File: config.mk
export PLATFORM = ihp-sg13g2
export DESIGN_NAME = uart_stream_fifo
export DESIGN_NICKNAME = d
export VERILOG_FILES = /design/src/rtl/uart_fifo_pkg.sv /design/src/rtl/uart_fifo_mem.sv /design/src/rtl/uart_stream_fifo.sv
export SDC_FILE = /design/constraint.sdc
export NUM_CORES = 1
export LEC_CHECK = 0
export ABC_AREA = 1
export ABC_CLOCK_PERIOD_IN_PS = 1800
export BUFFER_PORTS_ARGS = -buffer_cell sg13g2_buf_2
export CORE_MARGIN = 22
export CORE_UTILIZATION = 45
export DETAILED_ROUTE_END_ITERATION = 10
export GPL_ROUTABILITY_DRIVEN = 1
export PLACE_DENSITY_LB_ADDON = 0.08
export SETUP_SLACK_MARGIN = 0.1
export SLEW_MARGIN = 20
export SYNTH_ARGS = -nofsm -noshare
export SYNTH_HDL_FRONTEND = slang
export SYNTH_SLANG_ARGS = --single-unit
File: constraint.sdc
create_clock -name clk -period 1.8 [get_ports clk]
set_input_delay 0.09 -clock clk [delete_from_list [all_inputs] [get_ports clk]]
set_output_delay 0.09 -clock clk [all_outputs]
set_load 0.02 [all_outputs]
File: src/rtl/uart_fifo_pkg.sv
// Shared types, default widths and pointer-width helper for the UART stream FIFO.
package uart_fifo_pkg;

  typedef enum logic {
    MEM_REGS = 1'b0,
    MEM_BRAM = 1'b1
  } mem_type_e;

  localparam int unsigned DefDataWidth = 8;
  localparam int unsigned DefDepth     = 16;

  // One extra bit beyond the index distinguishes full from empty.
  function automatic int unsigned ptr_w(input int unsigned depth);
    return $clog2(depth) + 1;
  endfunction

endpackage

File: src/rtl/uart_fifo_mem.sv
// 1W1R storage array for the UART stream FIFO; MEM_TYPE selects async (flops) or sync (BRAM) read.
module uart_fifo_mem
  import uart_fifo_pkg::*;
#(
  parameter int unsigned DATA_WIDTH = DefDataWidth,
  parameter int unsigned DEPTH      = DefDepth,
  parameter int unsigned MEM_TYPE   = 0
) (
  input  logic                     clk,
  input  logic                     resetn,
  input  logic                     wr_en_i,
  input  logic [$clog2(DEPTH)-1:0] wr_addr_i,
  input  logic [DATA_WIDTH-1:0]    wr_data_i,
  input  logic                     rd_en_i,
  input  logic [$clog2(DEPTH)-1:0] rd_addr_i,
  output logic [DATA_WIDTH-1:0]    rd_data_o
);

  logic [DATA_WIDTH-1:0] mem_q [DEPTH];

  // Storage is intentionally not reset.
  always_ff @(posedge clk) begin
    if (wr_en_i) begin
      mem_q[wr_addr_i] <= wr_data_i;
    end
  end

  if (MEM_TYPE == 32'(MEM_BRAM)) begin : gen_sync_read
    logic [DATA_WIDTH-1:0] rd_data_q;

    always_ff @(posedge clk) begin
      if (!resetn) begin
        rd_data_q <= '0;
      end else if (rd_en_i) begin
        rd_data_q <= mem_q[rd_addr_i];
      end
    end

    assign rd_data_o = rd_data_q;
  end else begin : gen_async_read
    logic unused_sync_read;

    assign unused_sync_read = resetn ^ rd_en_i;
    assign rd_data_o        = mem_q[rd_addr_i];
  end

endmodule

File: src/rtl/uart_stream_fifo.sv
// Synchronous FIFO for the UART TX/RX paths: pointer/flag logic, standard or FWFT read, flush.
// Optional sticky overflow/underflow flags are built when UART_FIFO_ERR_EN is defined.
module uart_stream_fifo
  import uart_fifo_pkg::*;
#(
  parameter int unsigned DATA_WIDTH    = DefDataWidth,
  parameter int unsigned DEPTH         = DefDepth,
  parameter int unsigned MEM_TYPE      = 0,
  parameter int unsigned FWFT          = 0,
  parameter int unsigned AFULL_THRESH  = DEPTH - 2,
  parameter int unsigned AEMPTY_THRESH = 1
) (
  input  logic                        clk,
  input  logic                        resetn,
  input  logic                        clear_i,
  input  logic                        wr_en_i,
  input  logic [DATA_WIDTH-1:0]       wr_data_i,
  input  logic                        rd_en_i,
  output logic [DATA_WIDTH-1:0]       rd_data_o,
  output logic                        full_o,
  output logic                        empty_o,
  output logic                        almost_full_o,
  output logic                        almost_empty_o,
  output logic [$clog2(DEPTH):0]      count_o,
  output logic                        overflow_o,
  output logic                        underflow_o
);

  localparam int unsigned PW = ptr_w(DEPTH);
  localparam int unsigned AW = PW - 1;

  localparam logic [PW-1:0] DepthCnt = PW'(DEPTH);
  localparam logic [PW-1:0] AfullTh  = PW'(AFULL_THRESH);
  localparam logic [PW-1:0] AemptyTh = PW'(AEMPTY_THRESH);

  if ((DEPTH < 2) || ((DEPTH & (DEPTH - 1)) != 0)) begin : gen_depth_chk
    $error("uart_stream_fifo: DEPTH must be a power of 2 and >= 2");
  end
  if ((FWFT != 0) && (MEM_TYPE == 32'(MEM_BRAM))) begin : gen_fwft_chk
    $error("uart_stream_fifo: FWFT requires MEM_TYPE=MEM_REGS");
  end
  if ((AFULL_THRESH < 1) || (AFULL_THRESH > DEPTH) || (AEMPTY_THRESH > DEPTH - 1))
  begin : gen_thresh_chk
    $error("uart_stream_fifo: almost-full/almost-empty threshold out of range");
  end

  logic [PW-1:0] wptr_q, wptr_d;
  logic [PW-1:0] rptr_q, rptr_d;
  logic [PW-1:0] count;
  logic          full, empty;
  logic          wr_acc, rd_acc;
  logic [DATA_WIDTH-1:0] mem_rdata;

  // Status comes only from registered pointers.
  assign count = wptr_q - rptr_q;
  assign full  = (count == DepthCnt);
  assign empty = (count == '0);

  assign wr_acc = wr_en_i && !full && !clear_i;
  assign rd_acc = rd_en_i && !empty && !clear_i;

  always_comb begin
    wptr_d = wptr_q;
    rptr_d = rptr_q;
    if (clear_i) begin
      wptr_d = '0;
      rptr_d = '0;
    end else begin
      if (wr_acc) wptr_d = wptr_q + PW'(1);
      if (rd_acc) rptr_d = rptr_q + PW'(1);
    end
  end

  always_ff @(posedge clk) begin
    if (!resetn) begin
      wptr_q <= '0;
      rptr_q <= '0;
    end else begin
      wptr_q <= wptr_d;
      rptr_q <= rptr_d;
    end
  end

  uart_fifo_mem #(
    .DATA_WIDTH (DATA_WIDTH),
    .DEPTH      (DEPTH),
    .MEM_TYPE   (MEM_TYPE)
  ) u_mem (
    .clk       (clk),
    .resetn    (resetn),
    .wr_en_i   (wr_acc),
    .wr_addr_i (wptr_q[AW-1:0]),
    .wr_data_i (wr_data_i),
    .rd_en_i   (rd_acc),
    .rd_addr_i (rptr_q[AW-1:0]),
    .rd_data_o (mem_rdata)
  );

  // FWFT shows the head directly; BRAM already has a read-enabled output register.
  if ((FWFT != 0) || (MEM_TYPE == 32'(MEM_BRAM))) begin : gen_rd_direct
    assign rd_data_o = mem_rdata;
  end else begin : gen_rd_reg
    logic [DATA_WIDTH-1:0] rd_data_q, rd_data_d;

    always_comb begin
      rd_data_d = rd_data_q;
      if (rd_acc) rd_data_d = mem_rdata;
    end

    always_ff @(posedge clk) begin
      if (!resetn) begin
        rd_data_q <= '0;
      end else begin
        rd_data_q <= rd_data_d;
      end
    end

    assign rd_data_o = rd_data_q;
  end

`ifdef UART_FIFO_ERR_EN
  logic overflow_q, overflow_d;
  logic underflow_q, underflow_d;

  // A write at full that coincides with an accepted read is not flagged.
  always_comb begin
    overflow_d  = overflow_q;
    underflow_d = underflow_q;
    if (clear_i) begin
      overflow_d  = 1'b0;
      underflow_d = 1'b0;
    end else begin
      if (wr_en_i && full && !rd_acc) overflow_d = 1'b1;
      if (rd_en_i && empty) underflow_d = 1'b1;
    end
  end

  always_ff @(posedge clk) begin
    if (!resetn) begin
      overflow_q  <= 1'b0;
      underflow_q <= 1'b0;
    end else begin
      overflow_q  <= overflow_d;
      underflow_q <= underflow_d;
    end
  end

  assign overflow_o  = overflow_q;
  assign underflow_o = underflow_q;
`else
  assign overflow_o  = 1'b0;
  assign underflow_o = 1'b0;
`endif

  assign full_o         = full;
  assign empty_o        = empty;
  assign almost_full_o  = (count >= AfullTh);
  assign almost_empty_o = (count <= AemptyTh);
  assign count_o        = count;

endmodule

File: ihp-sg13g2_excerpts/config.mk
# From ihp-sg13g2/config.mk (excerpt)
# A value set with ?= is a default, which the design's own settings replace.
export DONT_USE_CELLS += \
sg13g2_lgcp_1 \
sg13g2_sighold \
sg13g2_slgcp_1 \
sg13g2_dfrbp_2
export CORE_MARGIN ?= 17.5
export PLACE_DENSITY ?= 0.65
export MIN_ROUTING_LAYER    ?= Metal2
export MAX_ROUTING_LAYER    ?= Metal5
File: ihp-sg13g2_excerpts/tech.lef
# From ihp-sg13g2/lef/sg13g2_tech.lef (excerpt)
LAYER Metal2
  TYPE ROUTING ;
  DIRECTION VERTICAL ;
  PITCH 0.48 ;
  WIDTH 0.20 ;
END Metal2
LAYER Metal3
  TYPE ROUTING ;
  DIRECTION HORIZONTAL ;
  PITCH 0.42 ;
  WIDTH 0.20 ;
END Metal3
LAYER Metal4
  TYPE ROUTING ;
  DIRECTION VERTICAL ;
  PITCH 0.48 ;
  WIDTH 0.20 ;
END Metal4
LAYER Metal5
  TYPE ROUTING ;
  DIRECTION HORIZONTAL ;
  PITCH 0.42 ;
  WIDTH 0.20 ;
END Metal5
# From ihp-sg13g2/lef/sg13g2_stdcell.lef (excerpt)
SITE CoreSite
  CLASS CORE ;
  SIZE 0.48 BY 3.78 ;
END CoreSite
File: ihp-sg13g2_excerpts/setRC.tcl
# From ihp-sg13g2/setRC.tcl (excerpt)
# Resistance in kohm and capacitance in pF, per um of wire. Final timing uses extracted values instead.
set_layer_rc -layer Metal2 -resistance 2.53519E-03 -capacitance 1.69121E-04
set_layer_rc -layer Metal3 -resistance 1.54329E-03 -capacitance 1.82832E-04
set_layer_rc -layer Metal4 -resistance 6.31424E-04 -capacitance 1.66454E-04
set_layer_rc -layer Metal5 -resistance 6.84051E-04 -capacitance 8.57431E-05
set_wire_rc -signal -resistance 2.07259E-03 -capacitance 1.73072E-04
set_wire_rc -clock -resistance 2.48603E-03 -capacitance 1.44812E-04
File: ihp-sg13g2_excerpts/cells.lib
/* An excerpt, not the whole library; the values are those that the flow read. Cells: for some kinds
   of gate, the type with the most instances after synthesis of the first run. Some cells of the
   worst setup path after layout of the first run are included. Some of that path's arcs have their
   delay table, with only the index points near the path's slews and loads. Everything else is left
   out. */
/* ihp-sg13g2/lib/sg13g2_stdcell_typ_1p20V_25C.lib */
library (sg13g2_stdcell_typ_1p20V_25C) {
  delay_model : table_lookup;
  capacitive_load_unit (1,pf);
  leakage_power_unit : "1pW";
  time_unit : "1ns";
  voltage_unit : "1V";
  nom_temperature : 25;
  nom_voltage : 1.2;
  operating_conditions (sg13g2_stdcell_typ_1p20V_25C) {
    process : 1;
    temperature : 25;
    voltage : 1.2;
  }
  lu_table_template (TIMING_DELAY_7x7ds1) {
    variable_1 : input_net_transition;
    variable_2 : total_output_net_capacitance;
  }
  cell (sg13g2_buf_1) {
    area : 7.2576;
    pin (X) {
      direction : "output";
      function : "A";
      timing () {
        related_pin : "A";
        timing_sense : positive_unate;
        timing_type : combinational;
        cell_rise (TIMING_DELAY_7x7ds1) {
          index_1 ("0.174, 0.3294, 0.6408");
          index_2 ("0.001, 0.0234");
          values ( \
            "0.103788, 0.170779", \
            "0.132908, 0.202704", \
            "0.172056, 0.249008" \
          );
        }
      }
    }
    pin (A) {
      direction : "input";
      capacitance : 0.00226339;
      rise_capacitance : 0.00229273;
      fall_capacitance : 0.00223405;
    }
  }
  cell (sg13g2_buf_2) {
    area : 9.072;
    cell_leakage_power : 181.545;
    pin (X) {
      direction : "output";
      function : "A";
    }
    pin (A) {
      direction : "input";
      capacitance : 0.00261926;
      rise_capacitance : 0.002663;
      fall_capacitance : 0.00257552;
    }
  }
  cell (sg13g2_dfrbpq_1) {
    area : 48.9888;
    cell_leakage_power : 510.516;
    pin (Q) {
      direction : "output";
      function : "IQ";
    }
    pin (CLK) {
      direction : "input";
      capacitance : 0.00276968;
      rise_capacitance : 0.00296935;
      fall_capacitance : 0.00253673;
    }
    pin (D) {
      direction : "input";
      capacitance : 0.00141962;
      rise_capacitance : 0.00140953;
      fall_capacitance : 0.00142972;
    }
    pin (RESET_B) {
      direction : "input";
      capacitance : 0.00508666;
      rise_capacitance : 0.00509659;
      fall_capacitance : 0.00507838;
    }
    ff (IQ,IQN) {
      clear : "RESET_B'";
      clocked_on : "CLK";
      next_state : "D";
    }
  }
  cell (sg13g2_inv_2) {
    area : 7.2576;
    pin (Y) {
      direction : "output";
      function : "!(A)";
      timing () {
        related_pin : "A";
        timing_sense : negative_unate;
        timing_type : combinational;
        cell_fall (TIMING_DELAY_7x7ds1) {
          index_1 ("0.0966, 0.174");
          index_2 ("0.001, 0.0468, 0.078");
          values ( \
            "0.0342181, 0.117249, 0.15504", \
            "0.0429622, 0.15119, 0.195612" \
          );
        }
      }
    }
    pin (A) {
      direction : "input";
      capacitance : 0.00567488;
      rise_capacitance : 0.0057764;
      fall_capacitance : 0.00557335;
    }
  }
  cell (sg13g2_nand2_1) {
    area : 7.2576;
    cell_leakage_power : 81.2456;
    pin (Y) {
      direction : "output";
      function : "!(A*B)";
      timing () {
        related_pin : "A";
        timing_sense : negative_unate;
        timing_type : combinational;
        cell_fall (TIMING_DELAY_7x7ds1) {
          index_1 ("0.0186, 0.0966");
          index_2 ("0.001, 0.0234");
          values ( \
            "0.0301493, 0.124142", \
            "0.0529312, 0.165599" \
          );
        }
      }
    }
    pin (A) {
      direction : "input";
      capacitance : 0.00288593;
      rise_capacitance : 0.00292764;
      fall_capacitance : 0.00284422;
    }
    pin (B) {
      direction : "input";
      capacitance : 0.00297812;
      rise_capacitance : 0.00309603;
      fall_capacitance : 0.0028602;
    }
  }
  cell (sg13g2_nor2_1) {
    area : 7.2576;
    cell_leakage_power : 82.9235;
    pin (Y) {
      direction : "output";
      function : "!(A+B)";
    }
    pin (A) {
      direction : "input";
      capacitance : 0.00304068;
      rise_capacitance : 0.00301218;
      fall_capacitance : 0.00306918;
    }
    pin (B) {
      direction : "input";
      capacitance : 0.00291906;
      rise_capacitance : 0.00299277;
      fall_capacitance : 0.00284534;
    }
  }
  cell (sg13g2_nor2_2) {
    area : 10.8864;
    pin (Y) {
      direction : "output";
      function : "!(A+B)";
      timing () {
        related_pin : "A";
        timing_sense : negative_unate;
        timing_type : combinational;
        cell_rise (TIMING_DELAY_7x7ds1) {
          index_1 ("0.0186, 0.0966");
          index_2 ("0.0234, 0.039, 0.0648");
          values ( \
            "0.106203, 0.15156, 0.226241", \
            "0.136898, 0.183051, 0.258155" \
          );
        }
      }
    }
    pin (A) {
      direction : "input";
      capacitance : 0.00580332;
      rise_capacitance : 0.0057576;
      fall_capacitance : 0.00584904;
    }
    pin (B) {
      direction : "input";
      capacitance : 0.00560432;
      rise_capacitance : 0.00575112;
      fall_capacitance : 0.00545751;
    }
  }
  cell (sg13g2_xnor2_1) {
    area : 14.5152;
    pin (Y) {
      direction : "output";
      function : "!(A^B)";
      timing () {
        related_pin : "B";
        timing_sense : non_unate;
        timing_type : combinational;
        cell_rise (TIMING_DELAY_7x7ds1) {
          index_1 ("0.0186, 0.0966");
          index_2 ("0.001, 0.0234, 0.039");
          values ( \
            "0.04714, 0.18021, 0.270233", \
            "0.0754391, 0.216223, 0.306536" \
          );
        }
      }
    }
    pin (A) {
      direction : "input";
      capacitance : 0.00562179;
      rise_capacitance : 0.00565498;
      fall_capacitance : 0.0055886;
    }
    pin (B) {
      direction : "input";
      capacitance : 0.00508831;
      rise_capacitance : 0.00510961;
      fall_capacitance : 0.00506701;
    }
  }
}
# Cells and area after synthesis of the first run, for the excerpt's cell types
[synth_cells_by_type] cell_type="nand2_1" n=304 total_area_um2=2206.3
[synth_cells_by_type] cell_type="dfrbpq_1" n=146 total_area_um2=7152.4
[synth_cells_by_type] cell_type="buf_2" n=40 total_area_um2=362.9
[synth_cells_by_type] cell_type="nor2_1" n=34 total_area_um2=246.8
[synth_cells_by_type] cell_type="buf_1" n=27 total_area_um2=196.0
[synth_cells_by_type] cell_type="xnor2_1" n=8 total_area_um2=116.1
[synth_cells_by_type] cell_type="nor2_2" n=4 total_area_um2=43.5
[synth_cells_by_type] cell_type="inv_2" n=3 total_area_um2=21.8
[synth_cells_by_type] cell_type="types not in the excerpt (24)" n=413 total_area_um2=4210.8
[synth_cells_by_type] cell_type="all cells" n=979 total_area_um2=14556.6

# Slew, load and delay along the final worst setup path of the first run
# Loads are pin plus wire capacitance. Wire resistance can move a delay away from a plain table lookup.
[layout_launch] path_kind="reg-to-reg" launch_clk_at_ns=0.3704
[layout_path_arcs] cell_type="dfrbpq_2" arc="CLK -> Q" edge_in_out="rise -> rise" input_wire_delay_ns=0.0000 in_slew_ns=0.0253 output_load_pF=0.0451 arc_delay_ns=0.2392
[layout_path_arcs] cell_type="inv_2" arc="A -> Y" edge_in_out="rise -> fall" input_wire_delay_ns=0.0013 in_slew_ns=0.1012 output_load_pF=0.0158 arc_delay_ns=0.0620
[layout_path_arcs] cell_type="nand2_2" arc="A -> Y" edge_in_out="fall -> rise" input_wire_delay_ns=0.0002 in_slew_ns=0.0435 output_load_pF=0.0185 arc_delay_ns=0.0544
[layout_path_arcs] cell_type="nand2_1" arc="A -> Y" edge_in_out="rise -> fall" input_wire_delay_ns=0.0003 in_slew_ns=0.0542 output_load_pF=0.0063 arc_delay_ns=0.0649
[layout_path_arcs] cell_type="xnor2_1" arc="B -> Y" edge_in_out="fall -> rise" input_wire_delay_ns=0.0001 in_slew_ns=0.0519 output_load_pF=0.0118 arc_delay_ns=0.1246
[layout_path_arcs] cell_type="inv_2" arc="A -> Y" edge_in_out="rise -> fall" input_wire_delay_ns=0.0001 in_slew_ns=0.1248 output_load_pF=0.0139 arc_delay_ns=0.0633
[layout_path_arcs] cell_type="nor2_2" arc="B -> Y" edge_in_out="fall -> rise" input_wire_delay_ns=0.0001 in_slew_ns=0.0440 output_load_pF=0.0037 arc_delay_ns=0.0464
[layout_path_arcs] cell_type="nand3_1" arc="B -> Y" edge_in_out="rise -> fall" input_wire_delay_ns=0.0000 in_slew_ns=0.0450 output_load_pF=0.0062 arc_delay_ns=0.0944
[layout_path_arcs] cell_type="nor2_2" arc="A -> Y" edge_in_out="fall -> rise" input_wire_delay_ns=0.0000 in_slew_ns=0.0789 output_load_pF=0.0554 arc_delay_ns=0.2226
[layout_path_arcs] cell_type="buf_1" arc="A -> X" edge_in_out="rise -> rise" input_wire_delay_ns=0.0019 in_slew_ns=0.2399 output_load_pF=0.0064 arc_delay_ns=0.1325
[layout_path_arcs] cell_type="nor3_2" arc="B -> Y" edge_in_out="rise -> fall" input_wire_delay_ns=0.0000 in_slew_ns=0.0424 output_load_pF=0.0095 arc_delay_ns=0.0452
[layout_path_arcs] cell_type="buf_8" arc="A -> X" edge_in_out="fall -> fall" input_wire_delay_ns=0.0001 in_slew_ns=0.0496 output_load_pF=0.0792 arc_delay_ns=0.1038
[layout_path_arcs] cell_type="buf_8" arc="A -> X" edge_in_out="fall -> fall" input_wire_delay_ns=0.0033 in_slew_ns=0.0456 output_load_pF=0.0344 arc_delay_ns=0.0876
[layout_path_arcs] cell_type="nand3_1" arc="A -> Y" edge_in_out="fall -> rise" input_wire_delay_ns=0.0005 in_slew_ns=0.0284 output_load_pF=0.0102 arc_delay_ns=0.0556
[layout_path_arcs] cell_type="nand2_1" arc="A -> Y" edge_in_out="rise -> fall" input_wire_delay_ns=0.0002 in_slew_ns=0.0908 output_load_pF=0.0031 arc_delay_ns=0.0618
[layout_capture] arrival_ns=1.8366 required_time_ns=2.0480 slack_ns=0.2114

==> results of run 1 <==
[stage by stage]
stage	TNS (ns)	area (µm²)
3_5_place_dp	-0.607	15700
6_report	0	17800
2_1_floorplan	0	15600
3_3_place_gp	0	15700
5_1_grt	0	17800
4_1_cts	0	17600
[worst max-delay path by stage]
stage | from | endpoint | depth (start not counted) | slack [ns]
after floorplan | wptr_q[1]$_SDFFE_PP0P_ | u_mem.mem_q[4][1]$_DFFE_PP_ | 12 | 0.36
after global placement | wptr_q[1]$_SDFFE_PP0P_ | u_mem.mem_q[5][3]$_DFFE_PP_ | 13 | 0.04
after detailed placement | wptr_q[0]$_SDFFE_PP0P_ | u_mem.mem_q[5][0]$_DFFE_PP_ | 13 | -0.04
after CTS | wptr_q[1]$_SDFFE_PP0P_ | u_mem.mem_q[5][0]$_DFFE_PP_ | 12 | 0.11
after global routing | wptr_q[0]$_SDFFE_PP0P_ | u_mem.mem_q[5][0]$_DFFE_PP_ | 16 | 0.06
final | wptr_q[2]$_SDFFE_PP0P_ | u_mem.mem_q[13][5]$_DFFE_PP_ | 14 | 0.21
[critical path: stages (launching register included)]
cell and delay [ns]:
dfrbpq_2 0.24, inv_2 0.06, nand2_2 0.05, nand2_1 0.06, xnor2_1 0.12, inv_2 0.06, nor2_2 0.05, nand3_1 0.09
nor2_2 0.22, buf_1 0.13, nor3_2 0.05, buf_8 0.10, buf_8 0.09, nand3_1 0.06, nand2_1 0.06
[layout make-up]
type / count / area [µm²] / share of cell area [%]
sequential: 146 / 7160 / 40.3
multi-input combinational: 703 / 6050 / 34.0
timing repair buffer: 175 / 1670 / 9.41
clock buffer: 49 / 1500 / 8.46
tie: 148 / 1070 / 6.04
inverter: 37 / 245 / 1.38
clock inverter: 14 / 76.2 / 0.429
[cells by family (layout without fill, tap and decap cells)]
kind of cell,Yosys count,after routing,share of synthesized area [%]
multiplexers,3,3,0.374
AO/OA/AOI/OAI,73,73,5.20
AND/OR/NAND/NOR,617,617,34.9
other,2,148,0.0997
buffers and inverters,128,275,9.27
flip-flops,146,146,49.1
XOR/XNOR,10,10,0.997
[flip-flops by register name, indices dropped and copies added (netlist names)]
register,count
u_mem.mem_q,128
rd_data_o,8
rptr_q,5
wptr_q,5
[cell usage in the layout, fill, tap and decap left out, drive strengths merged]
cell type / Yosys / layout
nand2: 319 / 319
buf: 91 / 217
nand3: 179 / 179
tiehi: 1 / 146
dfrbpq: 146 / 146
inv: 37 / 51
nand2b: 48 / 48
nor2: 38 / 38
a21oi: 27 / 27
o21ai: 21 / 21
nand4: 15 / 15
a22oi: 10 / 10
nor3: 10 / 10
a221oi: 9 / 9
xnor2: 8 / 8
dlygate4sd3: 0 / 7
a21o: 6 / 6
nor2b: 5 / 5
mux2: 3 / 3
xor2: 2 / 2
and2: 2 / 2
tielo: 1 / 2
nor4: 1 / 1
[metal layers]
metal   vias to the layer above  part of all wire (%)  global-route usage [%]
Metal1                     3747                     -                       -
Metal2                     3185                    50                    20.5
Metal4                        0                   1.5                       0
Metal5                        -                     0                       0
Metal3                       86                    49                    15.3
[report_power, final]
part / switching [mW] / total, mW / internal [mW]
clock network: 1.20 / 3.86 / 2.66
logic: 0.214 / 0.332 / 0.118
registers: 0.0248 / 4.53 / 4.51
total: 1.44 / 8.72 / 7.28
[repair_timing]
item	CTS	global route
endpoints found under the setup margin	72	136
resized for setup	0	29
setup buffers	11	13
gates cloned	0	0
pin swaps	2	5
hold endpoints to repair	26	0
hold buffers	7	0
==> impl_metrics.json, run 1 <==
{
  "grt_pass1_wl_mm": 50.5,
  "period_share_pct": 88.3,
  "grt.total_usage_pct": 8.83,
  "cts_tree": "built",
  "clk_latency_ns": 0.37,
  "synth_most_common_cell": "nand2_1",
  "max-vdd-ir-drop_uv": 19000,
  "synth_area_leaders": "dfrbpq_1 49%, nand2_1 15%, nand3_1 11%",
  "grt_max_degree": 17,
  "drtPass1Iterations": 4,
  "r2r-start": "wptr_q[2]$_SDFFE_PP0P_",
  "initial_utilization_pct": 45.6,
  "r2r_slack_ns": 0.21,
  "antenna_found_initial": 0,
  "placedCellCount": 1178,
  "pre_cts_ws_ns": -0.0445,
  "numCtsBuffers": 49,
  "p_leak_nw": 968,
  "antenna_cells": 0,
  "relSlewSlack_pct": 88.4,
  "viasPerCell": 5.52,
  "required_ns": 2.05,
  "min_from": "wr_en_i",
  "tap_cells": 0,
  "synth_area_um2": 14600,
  "die_w_um": 224,
  "status": "finished, violations left",
  "utilization_pct": 55.7,
  "reg2reg_depth": 14,
  "clkSinkCount": 146,
  "wl_metal2_mm": 16.4,
  "wl_per_cell_um": 25.9,
  "cp-end-kind": "flip-flop",
  "final_cells": 1272,
  "gp_congestion": 0.504,
  "critical_path_class": "flip-flop to flip-flop",
  "setup_viol": 0,
  "yosysWarnings": 1,
  "fmax_mhz": 629,
  "clk_transition_reported_paths_ns": 0.03,
  "syn_to_final_growth_pct": 22.1,
  "htreeDepth": 5,
  "yosys-top-cells-count": "304 x nand2_1, 179 x nand3_1, 146 x dfrbpq_1",
  "numPortBuffers": 29,
  "num_vias": 7018,
  "worst_hold_slack_ns": 0.105,
  "drc_errors": 0,
  "grt_pass1_vias": 7418,
  "setup_slack_ns": 0.211,
  "min_path_cells": 5,
  "wl_metal3_mm": 16.1,
  "drive_gt1_share_pct": 12.7,
  "yosysSeqAreaShare_pct": 49.1,
  "r2r-end": "u_mem.mem_q[13][5]$_DFFE_PP_",
  "coreArea_um2": 31900,
  "yosys.area.top_type_share_pct": 49.1,
  "finClkSkew_ns": 0.0115,
  "violations": "fanout limit",
  "p_per_area_nw_per_um2": 491,
  "nets": 1273,
  "clk_path_buf_depth": 3,
  "slew_violations": 0,
  "min_to": "wptr_q[3]$_SDFFE_PP0P_",
  "critPathLaunchType": "flip-flop",
  "cp.arrival_ns": 1.84,
  "crit_path_max_fanout": 8,
  "netlist-cell-type-count": 32,
  "dr_wl_metal4_um": 488,
  "fill_cells": 1832,
  "drv_fanout": 1,
  "drt_iter0_drc": 276,
  "yosys.area.top_type": "dfrbpq_1",
  "synthFlopType": "dfrbpq_1",
  "tightest_slew_ns": 0.290,
  "num_rows": 47,
  "avgSynthCellArea_um2": 14.9,
  "ys_ff_latch": 146,
  "routed_wl_mm": 33.0,
  "die-area_um2": 50100,
  "rsz0062_at_grt": "yes",
  "cts-root-buf": "buf_8",
  "ant_nets": 0,
  "syn_inst": 979,
  "grt-ovfl-total": 0,
  "period_needed_ns": 1.59,
  "min-delay-path-class": "input pin to flip-flop",
  "dp_hpwl_mm": 24.7,
  "hold_viol_final": 0,
  "die_h_um": 224,
  "ios": 32,
  "power_mw": 8.72,
  "maxCapViolCount": 0
}
(Power assumes the default switching activity.)
==> run 2, diff against run 1 <==
--- a/config.mk
+++ b/config.mk
@@ -12,7 +12,8 @@
 export CORE_UTILIZATION = 45
 export DETAILED_ROUTE_END_ITERATION = 10
 export GPL_ROUTABILITY_DRIVEN = 1
-export PLACE_DENSITY_LB_ADDON = 0.08
+export PLACE_DENSITY_LB_ADDON = 0.25
+export RECOVER_POWER = 50
 export SETUP_SLACK_MARGIN = 0.1
 export SLEW_MARGIN = 20
 export SYNTH_ARGS = -nofsm -noshare
==> impl_metrics.json, run 2 (synthesis results as in run 1) <==
{
  "grt-ovfl-total": 0,
  "drv_fanout": 1,
  "tap_cells": 0,
  "nets": 1272,
  "p_per_area_nw_per_um2": 492,
  "largest_reg_flops": 128,
  "drc_errors": 0,
  "setup_viol": 0,
  "slowest_stage": "dfrbpq_2",
  "num_vias": 7138,
  "min-delay-path-class": "input pin to flip-flop",
  "clk_transition_reported_paths_ns": 0.03,
  "coreArea_um2": 31900,
  "initial_utilization_pct": 45.6,
  "tightest_slew_ns": 0.307,
  "required_ns": 2.05,
  "htreeDepth": 5,
  "final_cell_mix": "306 x nand2_1, 179 x nand3_1, 146 x tiehi",
  "fill_cells": 1816,
  "drt_iter0_drc": 438,
  "worstPathCellList": "inv_8, nor2_2, a21oi_2, nand2_2, nand3_1, buf_1, nand2_1, nand3_1, nor2_2, buf_1, nor3_2, buf_2, buf_1, buf_2, nand3_1, nand2_1",
  "grt_pass1_wl_mm": 49.5,
  "antenna_found_initial": 0,
  "cp_slowest_stage_delay_ns": 0.23,
  "wl_metal3_mm": 15.2,
  "wl_metal2_mm": 16.0,
  "antenna_cells": 0,
  "crit_path_max_fanout": 5,
  "use_metal2_pct": 20.4,
  "drive_gt1_share_pct": 11.2,
  "gp_congestion": 0.515,
  "dr_wl_metal4_mm": 1.35,
  "critical_path_class": "flip-flop to flip-flop",
  "numPortBuffers": 29,
  "rsz0062_at_grt": "no",
  "fmax_mhz": 619,
  "ios": 32,
  "ant_nets": 0,
  "finClkSkew_ns": 0.00435,
  "cts-root-buf": "buf_8",
  "clkSinkCount": 146,
  "syn_to_final_growth_pct": 21.8,
  "max-vdd-ir-drop_uv": 18300,
  "p_leak_nw": 977,
  "grt_pass1_vias": 7240,
  "grt_busiest_layer": "Metal2",
  "maxCapViolCount": 0,
  "critPathLaunchType": "flip-flop",
  "period_needed_ns": 1.62,
  "numCtsBuffers": 49,
  "dp_hpwl_mm": 24.2,
  "slew_violations": 0,
  "num_rows": 47,
  "violations": "fanout limit",
  "status": "finished, violations left",
  "cts_tree": "built",
  "grt_max_degree": 17,
  "drtPass1Iterations": 5,
  "clk_latency_ns": 0.37,
  "hold_viol_final": 0,
  "power_mw": 8.73,
  "final_common_cell": "nand2_1",
  "die_h_um": 224,
  "clk_path_buf_depth": 3,
  "wl_per_cell_um": 25.6,
  "regMostFlops": "u_mem.mem_q",
  "viasPerCell": 5.62,
  "grtUsagemetal4_pct": 0.0611,
  "routed_wl_mm": 32.6,
  "relSlewSlack_pct": 87.8,
  "die_w_um": 224,
  "fin_tns_setup_ns": 0,
  "period_share_pct": 89.8,
  "grt.total_usage_pct": 8.62,
  "cp-end-kind": "flip-flop",
  "cp.arrival_ns": 1.86,
  "use_metal3_pct": 14.6,
  "die-area_um2": 50100
}
run 2: cell types whose count changed in the layout (fill, tap and decap cells not counted), sizes merged:
| cell | previous run | this run |
|---|---|---|
| buf | 217 | 215 |
| dlygate4sd3 | 7 | 8 |
run 2: area by class of cell:
cell class / instances / area, µm² / share of cell area [%]
clock inverter: 14 / 76.2 / 0.430
multi-input combinational: 703 / 6040 / 34.1
timing repair buffer: 174 / 1630 / 9.21
tie: 148 / 1070 / 6.06
inverter: 37 / 236 / 1.33
sequential: 146 / 7160 / 40.4
clock buffer: 49 / 1500 / 8.49
run 2: timing repair:
| action | CTS | global route |
|---|---|---|
| setup endpoints to repair | 83 | 122 |
| pin swaps | 3 | 3 |
| endpoints found under the hold margin | 27 | 0 |
| gates resized for setup | 1 | 22 |
| hold buffers | 8 | 0 |
| setup buffers | 16 | 11 |
run 2: worst paths after layout:
check | from | end | slack, ns | depth (start not counted)
min | wr_en_i | wptr_q[4]$_SDFFE_PP0P_ | 0.1 | 5
min reg2reg | u_mem.mem_q[15][6]$_DFFE_PP_ | u_mem.mem_q[15][6]$_DFFE_PP_ | 0.29 | 2
max | wptr_q[1]$_SDFFE_PP0P_ | u_mem.mem_q[14][4]$_DFFE_PP_ | 0.18 | 16
max reg2reg | wptr_q[1]$_SDFFE_PP0P_ | u_mem.mem_q[14][4]$_DFFE_PP_ | 0.18 | 16
run 2: where the power goes:
group          switching (mW)  internal [mW]
clock                    1.20           2.66
sequential             0.0287           4.51
combinational           0.213          0.114
run 2: per-layer routing:
metal   part of all wire [%]  vias up
Metal2                    49     3188
Metal3                    47      217
Metal4                   4.1        6
Metal1                     -     3727
Metal5                  0.13        -
run 2: per-stage QoR:
| step | hold WS (ns) | std cells | instance area [µm²] | util, % | setup slack (ns) |
|---|---|---|---|---|---|
| floorplan | 0.236 | 1125 | 15600 | - | 0.362 |
| global placement | 0.279 | 1173 | 15700 | 49.2 | 0.0774 |
| finish | 0.0964 | 1271 | 17700 | 55.6 | 0.184 |
| CTS | 0.0851 | 1260 | 17600 | 55.2 | 0.101 |
| detailed placement | 0.282 | 1173 | 15700 | 49.2 | 0.0234 |
| global route | 0.0907 | 1271 | 17700 | 55.6 | 0.0490 |
run 2: critical path: cells and delay by family, from the launching register on:
kind / cells / cell delay (ns)
compound gates: 1 / 0.05
buf+inv: 6 / 0.53
simple gates: 9 / 0.67
flops: 1 / 0.23
